$ cat src/rtl/cache_line_mover_pkg.sv
// Shared definitions for the cache line mover: state encoding and line/beat geometry.
package cache_line_mover_pkg;

    localparam int XLEN_DEF      = 32;
    localparam int LINE_SIZE_DEF = 64;
    localparam int BUS_WIDTH_DEF = 32;

    localparam logic [2:0] ST_IDLE    = 3'd0;
    localparam logic [2:0] ST_RD_REQ  = 3'd1;
    localparam logic [2:0] ST_RD_WAIT = 3'd2;
    localparam logic [2:0] ST_FILL    = 3'd3;
    localparam logic [2:0] ST_WR_REQ  = 3'd4;
    localparam logic [2:0] ST_WB_DONE = 3'd5;

    function automatic int calc_beats(input int line_size, input int bus_width);
        return (8 * line_size) / bus_width;
    endfunction

    localparam int BEATS      = calc_beats(LINE_SIZE_DEF, BUS_WIDTH_DEF);
    localparam int NOFFSET    = $clog2(LINE_SIZE_DEF);
    localparam int BEAT_BYTES = BUS_WIDTH_DEF / 8;

endpackage

$ cat src/rtl/cache_line_mover_if.sv
// Cache-side request/fill port and memory beat bus of the line mover.
interface cache_line_mover_if #(
    parameter int XLEN      = 32,
    parameter int LINE_SIZE = 64,
    parameter int BUS_WIDTH = 32
);
    logic                   req_valid;
    logic                   req_ready;
    logic                   req_write;
    logic [XLEN-1:0]        req_addr;
    logic [8*LINE_SIZE-1:0] req_line;
    logic                   fill_write_en;
    logic [8*LINE_SIZE-1:0] fill_data;
    logic [XLEN-1:0]        fill_addr;
    logic                   done;
    logic                   mem_req_valid;
    logic                   mem_req_ready;
    logic                   mem_req_write;
    logic [XLEN-1:0]        mem_req_addr;
    logic [BUS_WIDTH-1:0]   mem_req_wdata;
    logic                   mem_resp_valid;
    logic [BUS_WIDTH-1:0]   mem_resp_rdata;

    // master: the mover itself; slave: the cache plus memory around it
    modport master (
        input  req_valid, req_write, req_addr, req_line,
        output req_ready, fill_write_en, fill_data, fill_addr, done,
        output mem_req_valid, mem_req_write, mem_req_addr, mem_req_wdata,
        input  mem_req_ready, mem_resp_valid, mem_resp_rdata
    );

    modport slave (
        output req_valid, req_write, req_addr, req_line,
        input  req_ready, fill_write_en, fill_data, fill_addr, done,
        input  mem_req_valid, mem_req_write, mem_req_addr, mem_req_wdata,
        output mem_req_ready, mem_resp_valid, mem_resp_rdata
    );
endinterface

$ cat src/rtl/cache_line_mover.sv
// Moves whole cache lines between the cache fill port and a beat-wide memory bus,
// one outstanding beat at a time (refill: memory->cache, writeback: cache->memory).
module cache_line_mover
    import cache_line_mover_pkg::*;
#(
    parameter int XLEN      = 32,
    parameter int LINE_SIZE = 64,
    parameter int BUS_WIDTH = 32
) (
    input  logic clock,
    input  logic reset,
    cache_line_mover_if.master bus
);
    localparam int LINE_BITS      = 8 * LINE_SIZE;
    localparam int N_BEATS        = calc_beats(LINE_SIZE, BUS_WIDTH);
    localparam int OFF_BITS       = $clog2(LINE_SIZE);
    localparam int BYTES_PER_BEAT = BUS_WIDTH / 8;
    localparam int BEAT_W         = (N_BEATS > 1) ? $clog2(N_BEATS) : 1;
    localparam logic [BEAT_W-1:0] LAST_BEAT = BEAT_W'(N_BEATS - 1);

    logic [2:0]           state_reg, state_next;
    logic [BEAT_W-1:0]    beat_reg, beat_next;
    logic [XLEN-1:0]      base_reg, base_next;
    logic [LINE_BITS-1:0] line_reg, line_next;
    logic [LINE_BITS-1:0] fill_data_reg, fill_data_next;
    logic [XLEN-1:0]      fill_addr_reg, fill_addr_next;
    logic [BUS_WIDTH-1:0] beat_word [N_BEATS];

    generate
        for (genvar gi = 0; gi < N_BEATS; gi++) begin : g_beat
            assign beat_word[gi] = line_reg[gi*BUS_WIDTH +: BUS_WIDTH];
        end
    endgenerate

    always_comb begin
        state_next     = state_reg;
        beat_next      = beat_reg;
        base_next      = base_reg;
        line_next      = line_reg;
        fill_data_next = fill_data_reg;
        fill_addr_next = fill_addr_reg;
        case (state_reg)
            ST_IDLE: begin
                if (bus.req_valid) begin
                    base_next = {bus.req_addr[XLEN-1:OFF_BITS], {OFF_BITS{1'b0}}};
                    beat_next = '0;
                    if (bus.req_write) begin
                        line_next  = bus.req_line;
                        state_next = ST_WR_REQ;
                    end else begin
                        state_next = ST_RD_REQ;
                    end
                end
            end
            ST_RD_REQ: begin
                if (bus.mem_req_ready) state_next = ST_RD_WAIT;
            end
            ST_RD_WAIT: begin
                if (bus.mem_resp_valid) begin
                    line_next[int'(beat_reg)*BUS_WIDTH +: BUS_WIDTH] = bus.mem_resp_rdata;
                    if (beat_reg == LAST_BEAT) begin
                        // Latch the output copy now so it holds through later writebacks.
                        fill_data_next = line_next;
                        fill_addr_next = base_reg;
                        state_next     = ST_FILL;
                    end else begin
                        beat_next  = beat_reg + 1'b1;
                        state_next = ST_RD_REQ;
                    end
                end
            end
            ST_FILL: state_next = ST_IDLE;
            ST_WR_REQ: begin
                if (bus.mem_req_ready) begin
                    if (beat_reg == LAST_BEAT) state_next = ST_WB_DONE;
                    else                       beat_next  = beat_reg + 1'b1;
                end
            end
            ST_WB_DONE: state_next = ST_IDLE;
            default:    state_next = ST_IDLE;
        endcase
    end

    always_ff @(posedge clock or posedge reset) begin
        if (reset) begin
            state_reg     <= ST_IDLE;
            beat_reg      <= '0;
            base_reg      <= '0;
            line_reg      <= '0;
            fill_data_reg <= '0;
            fill_addr_reg <= '0;
        end else begin
            state_reg     <= state_next;
            beat_reg      <= beat_next;
            base_reg      <= base_next;
            line_reg      <= line_next;
            fill_data_reg <= fill_data_next;
            fill_addr_reg <= fill_addr_next;
        end
    end

    // Bus fields derive only from registered state, so they hold while ready is low.
    assign bus.req_ready     = (state_reg == ST_IDLE);
    assign bus.mem_req_valid = (state_reg == ST_RD_REQ) || (state_reg == ST_WR_REQ);
    assign bus.mem_req_write = (state_reg == ST_WR_REQ);
    assign bus.mem_req_addr  = base_reg + XLEN'(int'(beat_reg) * BYTES_PER_BEAT);
    assign bus.mem_req_wdata = beat_word[beat_reg];
    assign bus.fill_write_en = (state_reg == ST_FILL);
    assign bus.done          = (state_reg == ST_FILL) || (state_reg == ST_WB_DONE);
    assign bus.fill_data     = fill_data_reg;
    assign bus.fill_addr     = fill_addr_reg;

endmodule

$ cat src/flat_wrapper.sv
// flat-port wrapper written by rule: the top's interface ports become plain ports
module cache_line_mover_flat import cache_line_mover_pkg::*;
#(
    parameter int XLEN      = 32,
    parameter int LINE_SIZE = 64,
    parameter int BUS_WIDTH = 32
)
  (clock, reset, bus_req_valid, bus_req_write, bus_req_addr, bus_req_line, bus_req_ready, bus_fill_write_en, bus_fill_data, bus_fill_addr, bus_done, bus_mem_req_valid, bus_mem_req_write, bus_mem_req_addr, bus_mem_req_wdata, bus_mem_req_ready, bus_mem_resp_valid, bus_mem_resp_rdata);
  cache_line_mover_if #(.XLEN(XLEN), .LINE_SIZE(LINE_SIZE), .BUS_WIDTH(BUS_WIDTH)) bus_i ();
  input  logic clock;
  input  logic reset;
  input wire logic [$bits(bus_i.req_valid)-1:0] bus_req_valid;
  input wire logic [$bits(bus_i.req_write)-1:0] bus_req_write;
  input wire logic [$bits(bus_i.req_addr)-1:0] bus_req_addr;
  input wire logic [$bits(bus_i.req_line)-1:0] bus_req_line;
  output wire logic [$bits(bus_i.req_ready)-1:0] bus_req_ready;
  output wire logic [$bits(bus_i.fill_write_en)-1:0] bus_fill_write_en;
  output wire logic [$bits(bus_i.fill_data)-1:0] bus_fill_data;
  output wire logic [$bits(bus_i.fill_addr)-1:0] bus_fill_addr;
  output wire logic [$bits(bus_i.done)-1:0] bus_done;
  output wire logic [$bits(bus_i.mem_req_valid)-1:0] bus_mem_req_valid;
  output wire logic [$bits(bus_i.mem_req_write)-1:0] bus_mem_req_write;
  output wire logic [$bits(bus_i.mem_req_addr)-1:0] bus_mem_req_addr;
  output wire logic [$bits(bus_i.mem_req_wdata)-1:0] bus_mem_req_wdata;
  input wire logic [$bits(bus_i.mem_req_ready)-1:0] bus_mem_req_ready;
  input wire logic [$bits(bus_i.mem_resp_valid)-1:0] bus_mem_resp_valid;
  input wire logic [$bits(bus_i.mem_resp_rdata)-1:0] bus_mem_resp_rdata;
  assign bus_i.req_valid = bus_req_valid;
  assign bus_i.req_write = bus_req_write;
  assign bus_i.req_addr = bus_req_addr;
  assign bus_i.req_line = bus_req_line;
  assign bus_req_ready = bus_i.req_ready;
  assign bus_fill_write_en = bus_i.fill_write_en;
  assign bus_fill_data = bus_i.fill_data;
  assign bus_fill_addr = bus_i.fill_addr;
  assign bus_done = bus_i.done;
  assign bus_mem_req_valid = bus_i.mem_req_valid;
  assign bus_mem_req_write = bus_i.mem_req_write;
  assign bus_mem_req_addr = bus_i.mem_req_addr;
  assign bus_mem_req_wdata = bus_i.mem_req_wdata;
  assign bus_i.mem_req_ready = bus_mem_req_ready;
  assign bus_i.mem_resp_valid = bus_mem_resp_valid;
  assign bus_i.mem_resp_rdata = bus_mem_resp_rdata;
  cache_line_mover #(.XLEN(XLEN), .LINE_SIZE(LINE_SIZE), .BUS_WIDTH(BUS_WIDTH)) u_core (.clock(clock), .reset(reset), .bus(bus_i));
endmodule
$ cat config.mk
export PLATFORM = asap7
export DESIGN_NAME = cache_line_mover_flat
export DESIGN_NICKNAME = d
export VERILOG_FILES = /design/src/rtl/cache_line_mover_pkg.sv /design/src/rtl/cache_line_mover_if.sv /design/src/rtl/cache_line_mover.sv /design/src/flat_wrapper.sv
export SDC_FILE = /design/constraint.sdc
export NUM_CORES = 2
export LEC_CHECK = 0
export BUFFER_PORTS_ARGS = -buffer_cell BUFx2_ASAP7_75t_R
export CAP_MARGIN = 10
export CORE_MARGIN = 1.2
export CORE_UTILIZATION = 63
export CORNER = TC
export CTS_CLUSTER_SIZE = 14
export DETAILED_ROUTE_END_ITERATION = 10
export GPL_ROUTABILITY_DRIVEN = 1
export PLACE_DENSITY = 0.88
export SLEW_MARGIN = 20
export SYNTH_ARGS = -nofsm -noshare
export SYNTH_HDL_FRONTEND = slang
export SYNTH_SLANG_ARGS = --single-unit
$ cat constraint.sdc
# times in ps, capacitances in fF
create_clock -name clock -period 8550 [get_ports clock]
set_input_delay 855 -clock clock [delete_from_list [all_inputs] [get_ports clock]]
set_output_delay 855 -clock clock [all_outputs]
set_load 1 [all_outputs]
# [After elaboration in Yosys (flattened, before gate mapping)]
# Cells that the tools add are included.
[word_totals] reg_bits=1083 in_bits=582 word_cells=56 output_inout_bits=613
[classes] shift=2 order_cmp=1 n_bitwise=1 reduce_logical=10 addsub=3 mux=21 n_eq_ne=12
[ops] operator="$mux W512" count=3
[ops] operator="$pmux W512 S2" count=1
[ops] operator="$bwmux W512" count=1
[ops] operator="$shift A32 B33 Y512 const A" count=1
[ops] operator="$shiftx A32 B33 Y512" count=1
[ops] operator="$bmux W32 S4" count=1
[ops] operator="$mux W32" count=2
[ops] operator="$neg A9 Y33" count=1
[ops] operator="$add A32 B6 Y32" count=1
[ops] operator="$mux W3" count=6
[ops] operator="$mux W4" count=4
[ops] operator="$pmux W3 S4" count=1
[ops] operator="$pmux W4 S3" count=1
[ops] operator="$ne A2 B2 Y1 const B" count=4
[ops] operator="$reduce_and A4 Y1" count=2
[ops] operator="$eq A3 B2 Y1 const B" count=2
[ops] operator="$eq A3 B3 Y1 const B" count=2
[ops] operator="$ge A5 B5 Y1 const B" count=1
[ops] operator="$not A4 Y5" count=1
[ops] operator="$reduce_and A5 Y1" count=1
[ops] operator="$add A4 B1 Y4 const B" count=1
[ops] operator="$eq A4 B4 Y1 const B" count=1
[ops] operator="$ne A2 B1 Y1 const B" count=2
[ops] operator="$eq A3 B1 Y1 const B" count=1
[ops] operator="other kinds (7)" count=8

# [Longest topological paths before layout]
[depth] depth_word=5 mapped_depth=8

# [Least setup slack after synthesis]
# No wires, ideal clock.
[synth_path] kind="reg2out" start="reg u_core.beat_reg[0]" end="out bus_mem_req_wdata[18]" slack_ps=7412.6 t_arrival_ps=282.4 stages_incl_launch_ff=8 required_time_ps=7695.0 cell_sequence="DFFASRHQNx1 -> BUFx4f -> INVx1 -> BUFx2 -> BUFx2 -> OA211x2 -> OA33x2 -> OA211x2"
[synth_via] elab_chain_cells=4
[synth_rtl] element="start, declared" line_no="cache_line_mover.sv:22" source="logic [BEAT_W-1:0] beat_reg, beat_next;"
[synth_rtl] element="start signal, assigned" line_no="cache_line_mover.sv:94" source="beat_reg <= beat_next;"
[synth_rtl] element="$not A4 Y5 (not written as such)" line_no="cache_line_mover.sv:107" source="assign bus.mem_req_wdata = beat_word[beat_reg];"
[synth_rtl] element="$bmux W32 S4" line_no="cache_line_mover.sv:107"
[synth_rtl] element="$mux W32 (not written as such) (2 in a row)" line_no="cache_line_mover.sv:107"
[synth_rtl] element="end, declared" line_no="flat_wrapper.sv:24" source="output wire logic [$bits(bus_i.mem_req_wdata)-1:0] bus_mem_req_wdata;"
# Every way passes these cells. The select of a mux whose other input is x is not followed.

# [Worst setup path in the final report]
[layout_path] start="reg u_core.beat_reg[1]" end="out bus_mem_req_wdata[17]"
# Same word-level chain as after synthesis.

==> results.yml <==
die:
  dieWidth_um: 42.4
  rows: 147
  die_height_um: 42.4
  dieArea_um2: 1800
  coreArea_um2: 1590
  initial_core_util: 0.636
  io_pins: 1195
timing:
  max_slew_margin: -0.308
  rsz0062_at_grt: "no"
  skew_ps: 12.6
  setup_violations: 0
  worstMarginPinSlew_ps: 419
  hold_ws_ps: 57.5
  post-route-period-util: 0.184
  final.setup.tns_ps: 0
  hold_viol: 0
  max_clock_freq_ghz: 0.637
  drv_slew: 144
  period_needed_ps: 1569
logic_synthesis:
  yosysTopAreaCellShare: 0.407
  synth_area_leaders: "DFFASRHQNx1 (41%), OA211x2 (10%), BUFx2 (5.3%)"
  yosysTopAreaCell: "DFFASRHQNx1"
  netlist_area_um2: 1010
  synth-seq-cells: 1083
  ys_seq_area_frac: 0.407
  synth_cell_types: 38
  syn_inst: 7258
  ys.flop_type: "DFFASRHQNx1"
  synth.avg_cell_area_um2: 0.139
  ys.warnings.count: 1
  async_reset_ff_frac: 1.00
power:
  seq_power_share: 0.324
  swShare: 0.443
  ir_drop_mv: 0.323
  clkPwrFrac: 0.185
  power_mw: 0.672
  p_comb_frac: 0.491
  p_leak_nw: 863
  p_int_mw: 0.373
  powerDensity_nw_per_um2: 589
  p_sw_mw: 0.298
detailed_routing:
  drc: 0
  first_iter_violations: 3849
  wl_mm: 38.7
  avgRoutedWirePerCell_um: 4.17
  vias_per_cell: 9.61
  ant_nets: 0
  first_pass_iters: 5
  via_count: 89400
placed_design:
  dpl-instance-area_um2: 1100
  io_buffers: 1180
  hpwl_mm: 26.7
  gp_congestion: 0.670
clocking:
  cts.sinks: 1083
  ctsResizeCount: 0
  cts-buffers-inserted: 87
  cts_max_path_buffers: 3
  cts.clk_slew.worst_paths_ps: 15
  postCtsSetupRepairBufs: 0
  cts_hold_buf: 0
  cts_root_buf: "BUFx8"
  htree_levels: 3
  clk-insertion-delay-late_ps: 119
  cts_tree: "done"
worst_hold_path:
  worstHoldPathType: "flip-flop to flip-flop"
  holdPathStages: 1
  holdCritStartpoint: "u_core.bus.fill_data[180]$_DFFE_PP0P_"
  hold_end: "u_core.bus.fill_data[180]$_DFFE_PP0P_"
worst_setup_path:
  crit_top_cell: "BUFx24"
  crit_type: "flip-flop to primary output"
  cp_cell_sequence: "BUFx6f > BUFx24 > BUFx6f > BUFx24 > BUFx10 > BUFx24 > NOR2x1 > AO21x1 > AO21x1 > OA211x2 > BUFx2"
  rrSetupSlack_ps: 7640
  start_kind: "flip-flop"
  r2r_cells: 8
  rr_startpoint: "u_core.beat_reg[0]$_DFFE_PP0P_"
  crit_path_max_fanout: 89
  cp_slowest_stage_delay_ps: 67
  cp-end-kind: "primary output"
  r2r_end: "u_core.bus.fill_data[17]$_DFFE_PP0P_"
  arrival_ps: 714
  cp_slowest_cell: "DFFASRHQNx1"
  crit_required_ps: 7695
global_routing:
  grt_max_degree: 180
  grt_remaining_overflow: 0
  grt_first_pass_wirelength_mm: 52.1
  grt_usage: 0.244
  grt_pass1_vias: 74800
final_layout:
  area_delta_synth_final_pct: 13.1
  antenna_cells: 0
  nNetsFinal: 9508
  layout_commonest_cell: "BUFx2"
  num-fill-cells: 7518
  final_area_um2: 1140
  layout_common_cells: "BUFx2 (1,180), DFFASRHQNx1 (1,083), TIEHIx1 (1,083)"
  drive_gt1_frac: 0.343
outcome:
  violations: "max-slew violations"
  outcome: "finished, violations left"
job:
  cap_viol_max_count: 0
## power by group through the flow
stage                     registers, mW  clock network (mW)  logic [mW]
after floorplan                   0.216                   0       0.250
final                             0.218               0.124       0.330
after global placement            0.217                   0       0.307
after global routing              0.218               0.127       0.335
after CTS                         0.216               0.122       0.312
after detailed placement          0.218                   0       0.311
## routing by layer
metal  track usage  up-vias  wire length [µm]
M3           0.442    13200             16800
M4           0.188     2032              9870
M1               -    28100                 -
M7         0.00834        -               175
M6         0.00236       37               144
M2           0.460    45900              8380
M5           0.125      140              3380
## synth_stat cells (7+ instances only)
| cell | n |
|---|---|
| OA21x2 | 437 |
| OA211x2 | 864 |
| BUFx6f | 23 |
| OR4x1 | 7 |
| OAI22x1 | 128 |
| BUFx4f | 17 |
| AO32x1 | 34 |
| NAND2x1 | 486 |
| OR3x1 | 425 |
| AOI21x1 | 322 |
| AO22x1 | 385 |
| BUFx12f | 14 |
| NOR2x1 | 69 |
| BUFx2 | 737 |
| AO21x1 | 351 |
| INVx1 | 1023 |
| AND3x1 | 105 |
| AO211x2 | 227 |
| DFFASRHQNx1 | 1083 |
| OR5x1 | 128 |
| AND4x1 | 232 |
| OA33x2 | 32 |
| AND2x2 | 74 |
| BUFx3 | 38 |
## area by class of cell
| class | count | area [µm²] | share of cell area |
|---|---|---|---|
| multi-input cells | 4321 | 487 | 0.427 |
| flip-flops and latches | 1083 | 411 | 0.360 |
| repair buffers | 1319 | 111 | 0.0977 |
| tie cells | 1091 | 47.7 | 0.0418 |
| inverters | 1023 | 45.0 | 0.0394 |
| clock buffers | 87 | 26.6 | 0.0233 |
| well taps | 368 | 10.7 | 0.00941 |
| clock inverters | 5 | 1.40 | 0.00123 |
## critical path: cells and delay by family (launching register included)
kind | cells | cell delay [ps]
buf+inv | 7 | 268
simple gates | 1 | 35
compound gates | 3 | 102
flops | 1 | 67
## cell families (layout without fill, tap and decap cells)
kind of cell,after synthesis,in the layout,synth area share
flip-flops,1083,1083,0.407
AO/OA/AOI/OAI,2787,2787,0.342
other,2,1091,0.0000867
AND/OR/NAND/NOR,1533,1533,0.141
XOR/XNOR,1,1,0.000159
buffers and inverters,1852,2434,0.110
## per-stage QoR
stage                      util  instances  setup WS (ps)
after CTS                 0.710       9257           7000
after detailed placement  0.693       9165           7125
after global placement    0.693       9165           7142
after global routing      0.719       9297           7002
after floorplan               -       8347           4650
final                     0.719       9297           6981
## how the worst max path moves through the flow
| stage | depth (start not counted) | end | start |
|---|---|---|---|
| floorplan | 1 | u_core.base_reg[10]$_DFFE_PP0P_ | reset |
| global placement | 8 | bus_mem_req_wdata[4] | u_core.beat_reg[1]$_DFFE_PP0P_ |
| detailed placement | 8 | bus_mem_req_wdata[18] | u_core.beat_reg[1]$_DFFE_PP0P_ |
| CTS | 8 | bus_mem_req_wdata[4] | u_core.beat_reg[1]$_DFFE_PP0P_ |
| global route | 11 | bus_mem_req_wdata[14] | u_core.beat_reg[1]$_DFFE_PP0P_ |
| finish | 11 | bus_mem_req_wdata[17] | u_core.beat_reg[1]$_DFFE_PP0P_ |
(Power assumes the default switching activity.)
